==> src/rtl/mcpu_ram_arbiter_if.sv <==
// Bus bundle between the MCPU core, the MCPU GPU, the RAM array and the RAM arbiter.
// req/ack semantics: a requester raises req with stable address/data and holds it until
// the one-cycle ack pulse; on the edge ending the ack cycle it drops req or presents the
// next access, and a req still high in the following IDLE is a new access.
interface mcpu_ram_arbiter_if #(
   parameter int DATA_WIDTH = 16,
   parameter int ADDR_BITS  = 14
);
   logic                  cpu_req;
   logic                  cpu_we;
   logic [ADDR_BITS-1:0]  cpu_addr;
   logic [DATA_WIDTH-1:0] cpu_wdata;
   logic                  cpu_ack;
   logic [DATA_WIDTH-1:0] cpu_rdata;
   logic                  gpu_req;
   logic [ADDR_BITS-1:0]  gpu_addr;
   logic                  gpu_ack;
   logic [DATA_WIDTH-1:0] gpu_rdata;
   logic [ADDR_BITS-1:0]  mem_addr;
   logic                  mem_we;
   logic [DATA_WIDTH-1:0] mem_wdata;
   logic [DATA_WIDTH-1:0] mem_rdata;
   logic                  busy;

   modport slave (
      input  cpu_req, cpu_we, cpu_addr, cpu_wdata, gpu_req, gpu_addr, mem_rdata,
      output cpu_ack, cpu_rdata, gpu_ack, gpu_rdata, mem_addr, mem_we, mem_wdata, busy
   );

   modport master (
      output cpu_req, cpu_we, cpu_addr, cpu_wdata, gpu_req, gpu_addr, mem_rdata,
      input  cpu_ack, cpu_rdata, gpu_ack, gpu_rdata, mem_addr, mem_we, mem_wdata, busy
   );
endinterface

==> src/rtl/mcpu_ram_arbiter.sv <==
// Shares the single-port main RAM between MCPU core and GPU with GPU priority, fixed 4-cycle access.
// Optional CPU starvation guard enabled by defining MCPU_ARB_STARVE_GUARD_EN.
module mcpu_ram_arbiter #(
   parameter int DATA_WIDTH   = 16,
   parameter int ADDR_BITS    = 14,
   parameter int STARVE_LIMIT = 4
) (
   input  logic                clk,
   input  logic                reset,
   mcpu_ram_arbiter_if.slave   bus,
   output logic [1:0]          dbg_state
);

   typedef enum logic [1:0] {
      ST_IDLE = 2'd0,
      ST_ADDR = 2'd1,
      ST_WAIT = 2'd2,
      ST_ACK  = 2'd3
   } state_t;

   state_t                state_q, state_d;
   logic                  owner_gpu_q;
   logic                  is_write_q;
   logic                  grant_cpu, grant_gpu;
   logic                  force_cpu;
   logic [ADDR_BITS-1:0]  mem_addr_q;
   logic                  mem_we_q;
   logic [DATA_WIDTH-1:0] mem_wdata_q;
   logic [DATA_WIDTH-1:0] cpu_rdata_q;
   logic [DATA_WIDTH-1:0] gpu_rdata_q;

`ifdef MCPU_ARB_STARVE_GUARD_EN
   logic [3:0] starve_cnt_q;

   assign force_cpu = bus.cpu_req && (starve_cnt_q == 4'(STARVE_LIMIT));

   // Counts GPU grants the CPU has had to sit through; any CPU grant or idle CPU resets it.
   always_ff @(posedge clk) begin
      if (reset) begin
         starve_cnt_q <= 4'd0;
      end else if (state_q == ST_IDLE) begin
         if (!bus.cpu_req || grant_cpu) begin
            starve_cnt_q <= 4'd0;
         end else if (grant_gpu) begin
            starve_cnt_q <= starve_cnt_q + 4'd1;
         end
      end
   end
`else
   assign force_cpu = 1'b0;
`endif

   a_starve_limit_range: assert property (@(posedge clk) disable iff (reset)
      (STARVE_LIMIT >= 1 && STARVE_LIMIT <= 15));

   always_comb begin
      state_d   = state_q;
      grant_cpu = 1'b0;
      grant_gpu = 1'b0;
      case (state_q)
         ST_IDLE: begin
            if (bus.gpu_req && !force_cpu) begin
               grant_gpu = 1'b1;
               state_d   = ST_ADDR;
            end else if (bus.cpu_req) begin
               grant_cpu = 1'b1;
               state_d   = ST_ADDR;
            end
         end
         ST_ADDR: state_d = ST_WAIT;
         ST_WAIT: state_d = ST_ACK;
         ST_ACK:  state_d = ST_IDLE;
         default: state_d = ST_IDLE;
      endcase
   end

   // mem_we defaults low every cycle so a CPU write strobes only during ADDR.
   always_ff @(posedge clk) begin
      if (reset) begin
         state_q     <= ST_IDLE;
         owner_gpu_q <= 1'b0;
         is_write_q  <= 1'b0;
         mem_addr_q  <= '0;
         mem_we_q    <= 1'b0;
         mem_wdata_q <= '0;
         cpu_rdata_q <= '0;
         gpu_rdata_q <= '0;
      end else begin
         state_q  <= state_d;
         mem_we_q <= 1'b0;
         if (grant_gpu) begin
            mem_addr_q  <= bus.gpu_addr;
            owner_gpu_q <= 1'b1;
            is_write_q  <= 1'b0;
         end else if (grant_cpu) begin
            mem_addr_q  <= bus.cpu_addr;
            mem_wdata_q <= bus.cpu_wdata;
            mem_we_q    <= bus.cpu_we;
            owner_gpu_q <= 1'b0;
            is_write_q  <= bus.cpu_we;
         end
         if (state_q == ST_WAIT && !is_write_q) begin
            if (owner_gpu_q) begin
               gpu_rdata_q <= bus.mem_rdata;
            end else begin
               cpu_rdata_q <= bus.mem_rdata;
            end
         end
      end
   end

   assign bus.cpu_ack   = (state_q == ST_ACK) && !owner_gpu_q;
   assign bus.gpu_ack   = (state_q == ST_ACK) && owner_gpu_q;
   assign bus.cpu_rdata = cpu_rdata_q;
   assign bus.gpu_rdata = gpu_rdata_q;
   assign bus.mem_addr  = mem_addr_q;
   assign bus.mem_we    = mem_we_q;
   assign bus.mem_wdata = mem_wdata_q;
   assign bus.busy      = (state_q != ST_IDLE);
   assign dbg_state     = state_q;

endmodule

==> src/flat_wrapper.sv <==
// flat-port wrapper written by rule: the top's interface ports become plain ports
module mcpu_ram_arbiter_flat 
#(
   parameter int DATA_WIDTH   = 16,
   parameter int ADDR_BITS    = 14,
   parameter int STARVE_LIMIT = 4
)
  (clk, reset, dbg_state, bus_cpu_req, bus_cpu_we, bus_cpu_addr, bus_cpu_wdata, bus_gpu_req, bus_gpu_addr, bus_mem_rdata, bus_cpu_ack, bus_cpu_rdata, bus_gpu_ack, bus_gpu_rdata, bus_mem_addr, bus_mem_we, bus_mem_wdata, bus_busy);
  mcpu_ram_arbiter_if #(.DATA_WIDTH(DATA_WIDTH), .ADDR_BITS(ADDR_BITS)) bus_i ();
  input  logic clk;
  input  logic reset;
  output logic [1:0] dbg_state;
  input wire logic [$bits(bus_i.cpu_req)-1:0] bus_cpu_req;
  input wire logic [$bits(bus_i.cpu_we)-1:0] bus_cpu_we;
  input wire logic [$bits(bus_i.cpu_addr)-1:0] bus_cpu_addr;
  input wire logic [$bits(bus_i.cpu_wdata)-1:0] bus_cpu_wdata;
  input wire logic [$bits(bus_i.gpu_req)-1:0] bus_gpu_req;
  input wire logic [$bits(bus_i.gpu_addr)-1:0] bus_gpu_addr;
  input wire logic [$bits(bus_i.mem_rdata)-1:0] bus_mem_rdata;
  output wire logic [$bits(bus_i.cpu_ack)-1:0] bus_cpu_ack;
  output wire logic [$bits(bus_i.cpu_rdata)-1:0] bus_cpu_rdata;
  output wire logic [$bits(bus_i.gpu_ack)-1:0] bus_gpu_ack;
  output wire logic [$bits(bus_i.gpu_rdata)-1:0] bus_gpu_rdata;
  output wire logic [$bits(bus_i.mem_addr)-1:0] bus_mem_addr;
  output wire logic [$bits(bus_i.mem_we)-1:0] bus_mem_we;
  output wire logic [$bits(bus_i.mem_wdata)-1:0] bus_mem_wdata;
  output wire logic [$bits(bus_i.busy)-1:0] bus_busy;
  assign bus_i.cpu_req = bus_cpu_req;
  assign bus_i.cpu_we = bus_cpu_we;
  assign bus_i.cpu_addr = bus_cpu_addr;
  assign bus_i.cpu_wdata = bus_cpu_wdata;
  assign bus_i.gpu_req = bus_gpu_req;
  assign bus_i.gpu_addr = bus_gpu_addr;
  assign bus_i.mem_rdata = bus_mem_rdata;
  assign bus_cpu_ack = bus_i.cpu_ack;
  assign bus_cpu_rdata = bus_i.cpu_rdata;
  assign bus_gpu_ack = bus_i.gpu_ack;
  assign bus_gpu_rdata = bus_i.gpu_rdata;
  assign bus_mem_addr = bus_i.mem_addr;
  assign bus_mem_we = bus_i.mem_we;
  assign bus_mem_wdata = bus_i.mem_wdata;
  assign bus_busy = bus_i.busy;
  mcpu_ram_arbiter #(.DATA_WIDTH(DATA_WIDTH), .ADDR_BITS(ADDR_BITS), .STARVE_LIMIT(STARVE_LIMIT)) u_core (.clk(clk), .reset(reset), .bus(bus_i), .dbg_state(dbg_state));
endmodule
==> config.mk <==
export PLATFORM = asap7
export DESIGN_NAME = mcpu_ram_arbiter_flat
export DESIGN_NICKNAME = d
export VERILOG_FILES = /design/src/rtl/mcpu_ram_arbiter_if.sv /design/src/rtl/mcpu_ram_arbiter.sv /design/src/flat_wrapper.sv
export SDC_FILE = /design/constraint.sdc
export NUM_CORES = 1
export LEC_CHECK = 0
export ABC_CLOCK_PERIOD_IN_PS = 210
export BUFFER_PORTS_ARGS = -buffer_cell BUFx2_ASAP7_75t_R
export CAP_MARGIN = 20
export CORE_UTILIZATION = 51
export CORNER = BC
export DETAILED_ROUTE_END_ITERATION = 7
export PLACE_DENSITY = 0.82
export SYNTH_ARGS = -nofsm -noshare
export SYNTH_HDL_FRONTEND = slang
export SYNTH_SLANG_ARGS = --single-unit
==> constraint.sdc <==
# times in ps, capacitances in fF
create_clock -name clk -period 210 [get_ports clk]
set_clock_uncertainty 10 [all_clocks]
set_input_delay 42 -clock clk [delete_from_list [all_inputs] [get_ports clk]]
set_output_delay 42 -clock clk [all_outputs]
set_load 0.5 [all_outputs]
==> key figures, run 1 <==
GRT
  • First-pass GRT wire length: 1670 um
  • Largest net degree at the start of global routing: 35
  • Routing usage on M3: 18.7%
  • Congestion Overflow GR: 0
  • Gr busiest metal: M2
  • Vias in the first global route: 3,685
  • Grt M2 use: 19.7%
  • GRT Util Overall: 9.75%
  • Grt M4 use: 3.94%

Route
  • Final WL: 1070 um
  • DRT Pass-1 Iters: 4
  • WL per Instance: 1.87 um
  • Total number of vias: 3,825
  • # DRC: 0
  • Vias/cell: 6.70
  • Detail Route Antenna Nets: 0
  • DR iter-0 viols: 99

Critical path
  • Critical path launch point: u_core.dbg_state[1]
  • CP required: 158 ps
  • Worst path max stage delay: 49 ps
  • Critical path class: reg -> out
  • R2r setup slk: 15 ps
  • Crit path DAT: 155 ps
  • Worst setup EP type: primary output
  • Master of the slowest instance on the critical path: DFFHQNx1
  • Startpoint class of the critical path: flop
  • CP Cell Sequence: BUFx6f -> OR3x1 -> INVx1 -> BUFx3
  • Crit path max fanout: 6
  • Crit Reg-Reg Startpoint: u_core.dbg_state[1]

Logic synthesis
  • Distinct cells, synth: 26
  • Gate Count Post-Synth: 357
  • YS warnings: 1
  • Synthesized Nets: 422
  • Post-Syn Area: 45.6 sq um
  • Seq/Total Area, Yosys: 42.9%
  • Synth Register Bits: 67
  • Mapped Avg Cell Area: 0.128 sq um

Placement
  • I/O Buffers: 132
  • Post-placement cell area: 55.6 sq um
  • Final Wtd Congestion: 0.573
  • HPWL after detailed placement: 787 um

Cells and area
  • Share of cells above drive strength 1: 55.1%
  • Post-layout nets: 563
  • Most frequent cells in the layout: 142 x BUFx2, 84 x INVx1, 65 x DFFHQNx1
  • # fillers: 473
  • Finished Cell Area: 59.1 sq um
  • Layout area overhead: 29.7%
  • Commonest non-fill, non-tap cell in the layout: BUFx2
  • Antenna diodes: 0
  • Finished Core Util: 68.5%

CTS
  • Cts bufs inserted: 9
  • Clock-pin slew on the worst setup and hold paths: 25 ps
  • CTS Buffer Depth: 2
  • H-tree depth: 3
  • Worst-Skew Late Latency: 46 ps
  • Num Clock Sinks: 67
  • Root Driver: BUFx2
  • CTS tree: done

Power
  • LEAKAGE: 36.3 nW
  • Worst VDD drop: 7820 uV
  • PD cells: 21,100 mW/mm^2

Floorplanning
  • Die area: 131 sq um
  • Starting Density: 52.8%
  • Core ar.: 86.3 sq um
  • IO Pins: 133
  • Die height: 11.5 um
  • FP Rows: 34
  • Die X: 11.5 um

Flow run
  • Max-cap viol count: 0

STA
  • Hold Vio Cnt, Final: 0
  • Relative slew slack: 76.7%
  • Tightest Pin Transition: 74.6 ps
  • Unrepaired setup endpoints after global routing: true
  • Final Setup Violations: 0
  • Tmin final: 207 ps
  • Fin crit share: 98.5%
  • Final Max Tran Viols: 0
  • Max frequency: 4830 MHz

Min path
  • HP Class: in -> reg
  • Min-delay src: bus_cpu_we

Run status
  • Outcome: complete, no violations
-- where the power goes --
part | switching, mW | internal, mW
clock | 0.189 | 0.196
combinational | 0.136 | 0.164
sequential | 0.0214 | 0.543
-- cells by family after synthesis --
family          synth area share, %
xor+xnor                      0.352
compound gates                 24.8
flops                          42.9
buf+inv                        14.5
simple gates                   17.5
-- critical path, delay by kind of cell (launching register included) --
family,cells,cell delay (ps)
buffers and inverters,3,40
flip-flops,1,49
AND/OR/NAND/NOR,1,20
-- sequential cells by signal, summed over array words and instances (netlist names) --
register and cells:
u_core.is_write_q 1, u_core.bus.mem_wdata 16, u_core.bus.mem_addr 14, u_core.bus.mem_we 1, u_core.bus.gpu_rdata 16, u_core.bus.cpu_rdata 16, u_core.owner_gpu_q 1, u_core.dbg_state 2
-- stage by stage --
stage,instances,total power [mW],hold WS (ps),setup slack (ps),TNS (ps)
2_1_floorplan,357,0.777,29.1,37.8,0
3_3_place_gp,538,0.856,30.4,12.4,0
3_5_place_dp,538,0.859,30.4,8.93,0
4_1_cts,557,1.23,4.66,-2.06,-2.17
5_1_grt,571,1.28,2.87,-3.41,-4.05
6_report,571,1.25,6.12,3.08,0
-- metal layers --
metal,routed length (um),up-vias
M1,-,1508
M2,374,1929
M3,496,287
M4,111,101
M5,83,0
M6,0,0
M7,0,-
-- layout make-up --
type	count	area, sq um	area share (%)
timing repair buffer	161	12.3	20.8
tap	68	1.98	3.35
clock inverter	4	0.321	0.543
inverter	87	3.88	6.56
multi-input combinational	172	19.5	33.0
sequential	67	19.6	33.1
clock buffer	12	1.56	2.64
-- path summary, 6_finish.rpt --
kind / depth (start not counted) / end
max: 4 / bus_gpu_ack
min reg2reg: 1 / u_core.bus.cpu_rdata[8]
min: 3 / u_core.bus.mem_we
max reg2reg: 5 / u_core.is_write_q
-- cells in the mapped netlist --
cell	number	area, sq um
DFFHQNx1	67	19.5
AOI211x1	16	2.80
BUFx3	10	0.875
OR4x1	1	0.102
OA21x2	39	3.98
OR2x2	13	1.14
INVx1	85	3.72
AND5x1	16	1.87
AO21x1	1	0.0875
OAI21x1	1	0.117
XOR2x2	1	0.160
NAND3x2	1	0.292
AND2x2	6	0.525
BUFx2	18	1.31
AND3x1	3	0.262
OR3x1	19	1.66
AND4x1	1	0.102
AO32x1	2	0.233
INVx2	1	0.0583
BUFx12f	1	0.262
INVx4	1	0.0875
AOI21x1	1	0.117
NOR2x2	1	0.146
BUFx6f	2	0.292
OA211x2	34	3.97
OR5x1	16	1.87
-- repair_timing --
action | in CTS | in global routing
cloned | 0 | 1
gates resized for setup | 6 | 2
hold buffers | 1 | 0
hold endpoints to repair | 1 | 0
setup buffers | 2 | 13
endpoints found under the setup margin | 4 | 3
No activity file was read; power rests on OpenSTA's default activity.
==> run 2, diff against run 1 <==
--- a/config.mk
+++ b/config.mk
@@ -5,13 +5,13 @@
 export SDC_FILE = /design/constraint.sdc
 export NUM_CORES = 1
 export LEC_CHECK = 0
-export ABC_CLOCK_PERIOD_IN_PS = 210
+export ABC_CLOCK_PERIOD_IN_PS = 171
 export BUFFER_PORTS_ARGS = -buffer_cell BUFx2_ASAP7_75t_R
 export CAP_MARGIN = 20
-export CORE_UTILIZATION = 51
+export CORE_UTILIZATION = 46
 export CORNER = BC
 export DETAILED_ROUTE_END_ITERATION = 7
-export PLACE_DENSITY = 0.82
+export PLACE_DENSITY = 0.78
 export SYNTH_ARGS = -nofsm -noshare
 export SYNTH_HDL_FRONTEND = slang
 export SYNTH_SLANG_ARGS = --single-unit
==> constraint.sdc (replaced) <==
# times in ps, capacitances in fF
create_clock -name clk -period 171 [get_ports clk]
set_clock_uncertainty 10 [all_clocks]
set_input_delay 34.2 -clock clk [delete_from_list [all_inputs] [get_ports clk]]
set_output_delay 34.2 -clock clk [all_outputs]
set_load 0.5 [all_outputs]
==> run 2 against run 1 <==
The run now ends with setup timing unresolved. Non-clock buffer count rose by 7. Wire length rose by 3.4%. Combinational power rose by 36%. Worst setup slack got worse by 27 ps. Critical path depth did not move. Largest cell class is now multi-input combinational cells. Worst hold slack got worse by 0.13 ps. Cell count rose by 1.9%. Register-to-register slack got worse by 21 ps. Die area rose by 8.9%. First-iteration DRC count fell by 17%.
==> key figures, run 2 (synthesized netlist as in run 1, its figures left out) <==
Run status
  • Outcome: complete, but fails checks
  • Failing checks: setup timing

Placement
  • Final Wtd Congestion: 0.544
  • I/O Buffers: 132
  • Setup slack at placement: -10.1 ps
  • HPWL after detailed placement: 780 um

CTS
  • CTS tree: done
  • Clock-pin slew on the worst setup and hold paths: 25 ps
  • CTS Buffer Depth: 2
  • Root Driver: BUFx2
  • H-tree depth: 3
  • Cts bufs inserted: 9
  • Worst-Skew Late Latency: 44 ps
  • Num Clock Sinks: 67

STA
  • Setup TNS: -173 ps
  • Hold Vio Cnt, Final: 0
  • Fin crit share: 114%
  • Final Max Tran Viols: 0
  • Final Setup Violations: 21
  • Relative slew slack: 78.2%
  • Tightest Pin Transition: 69.9 ps
  • Min Hold Slack: 6.00 ps
  • Tmin final: 195 ps
  • Max frequency: 5120 MHz
  • Final worst slack: -24.3 ps
  • Unrepaired setup endpoints after global routing: true

Critical path
  • CP required: 127 ps
  • R2r setup slk: -6 ps
  • Crit path max fanout: 4
  • Critical path class: reg -> out
  • Worst setup EP type: primary output
  • Startpoint class of the critical path: flop
  • Master of the slowest instance on the critical path: DFFHQNx2
  • Worst path max stage delay: 49 ps
  • CP Cell Sequence: BUFx6f -> OR3x1 -> INVx1 -> BUFx3
  • Crit path DAT: 151 ps

Route
  • Final WL: 1100 um
  • # DRC: 0
  • DRT Pass-1 Iters: 4
  • DR iter-0 viols: 82
  • WL per Instance: 1.89 um
  • Detail Route Antenna Nets: 0
  • Total number of vias: 3,866
  • Vias/cell: 6.64

Floorplanning
  • Starting Density: 47.4%
  • Die height: 12.0 um
  • Die X: 12.0 um
  • Die area: 143 sq um
  • FP Rows: 36
  • IO Pins: 133
  • Core ar.: 96.1 sq um

GRT
  • First-pass GRT wire length: 1700 um
  • Congestion Overflow GR: 0
  • GRT Util Overall: 9.36%
  • Vias in the first global route: 3,795
  • Largest net degree at the start of global routing: 36

Cells and area
  • Post-layout nets: 571
  • Most frequent cells in the layout: 140 x BUFx2, 83 x INVx1, 66 x DFFHQNx1
  • Commonest non-fill, non-tap cell in the layout: BUFx2
  • Layout area overhead: 35.5%
  • # fillers: 535
  • Reg area: 19.6 sq um
  • Multi-input gate area: 19.6 sq um
  • Antenna diodes: 0
  • Share of cells above drive strength 1: 55.5%

Min path
  • HP Class: in -> reg

Power
  • LEAKAGE: 39.4 nW
  • Worst VDD drop: 8610 uV
  • PD cells: 27,100 mW/mm^2

Flow run
  • Max-cap viol count: 0
-- run 2: cell count changes in the layout (fill, tap and decap cells not counted), sizes merged --
cell,change
BUF,+10
INV,-4
OAI21,+1
-- run 2: timing repair --
item	CTS	global route
gates resized for setup	22	10
endpoints found under the hold margin	1	0
setup buffers	16	3
setup endpoints to repair	37	42
gates cloned	3	1
hold buffers	2	0
pin swaps	7	12
-- run 2: layout make-up --
cell class / instances / area share (%)
clock buffer: 15 / 3.80
timing repair buffer: 168 / 23.0
sequential: 67 / 31.7
tap: 72 / 3.40
inverter: 87 / 6.40
multi-input combinational: 173 / 31.7
-- run 2: critical path, delay by kind of cell (launching register included) --
family | cells | cell delay (ps)
DFF | 1 | 49
and+or+nand+nor | 1 | 20
buffers and inverters | 3 | 37
-- run 2: final timing paths --
kind                           start                        to  cells past startpoint
max              u_core.dbg_state[0]               bus_gpu_ack                      4
min                  bus_gpu_addr[1]    u_core.bus.mem_addr[1]                      3
min reg2reg  u_core.bus.cpu_rdata[8]   u_core.bus.cpu_rdata[8]                      1
max reg2reg      u_core.dbg_state[0]  u_core.bus.cpu_rdata[10]                      6
-- run 2: power by group --
group | internal (mW) | switching [mW] | total (mW) | leakage (nW)
Sequential | 0.667 | 0.0226 | 0.689 | 11.0
Combinational | 0.228 | 0.180 | 0.408 | 26.3
Clock | 0.357 | 0.216 | 0.573 | 2.08
Total | 1.25 | 0.419 | 1.67 | 39.4
-- run 2: metal layers --
| layer | track usage (%) | vias up | wire length (um) |
|---|---|---|---|
| M7 | 0 | - | 0 |
| M6 | 0 | 0 | 0 |
| M5 | 4.76 | 0 | 83 |
| M4 | 2.88 | 97 | 114 |
| M3 | 18.9 | 296 | 516 |
| M2 | 19.4 | 1948 | 389 |
| M1 | - | 1525 | - |
-- run 2: per-stage QoR --
step	power, mW	instances	instance area [sq um]	util (%)
global placement	1.06	543	56.0	58.3
CTS	1.66	579	61.1	63.7
global route	1.71	582	61.7	64.3
floorplan	0.954	357	45.6	-
detailed placement	1.06	543	56.0	58.3
finish	1.67	582	61.7	64.3
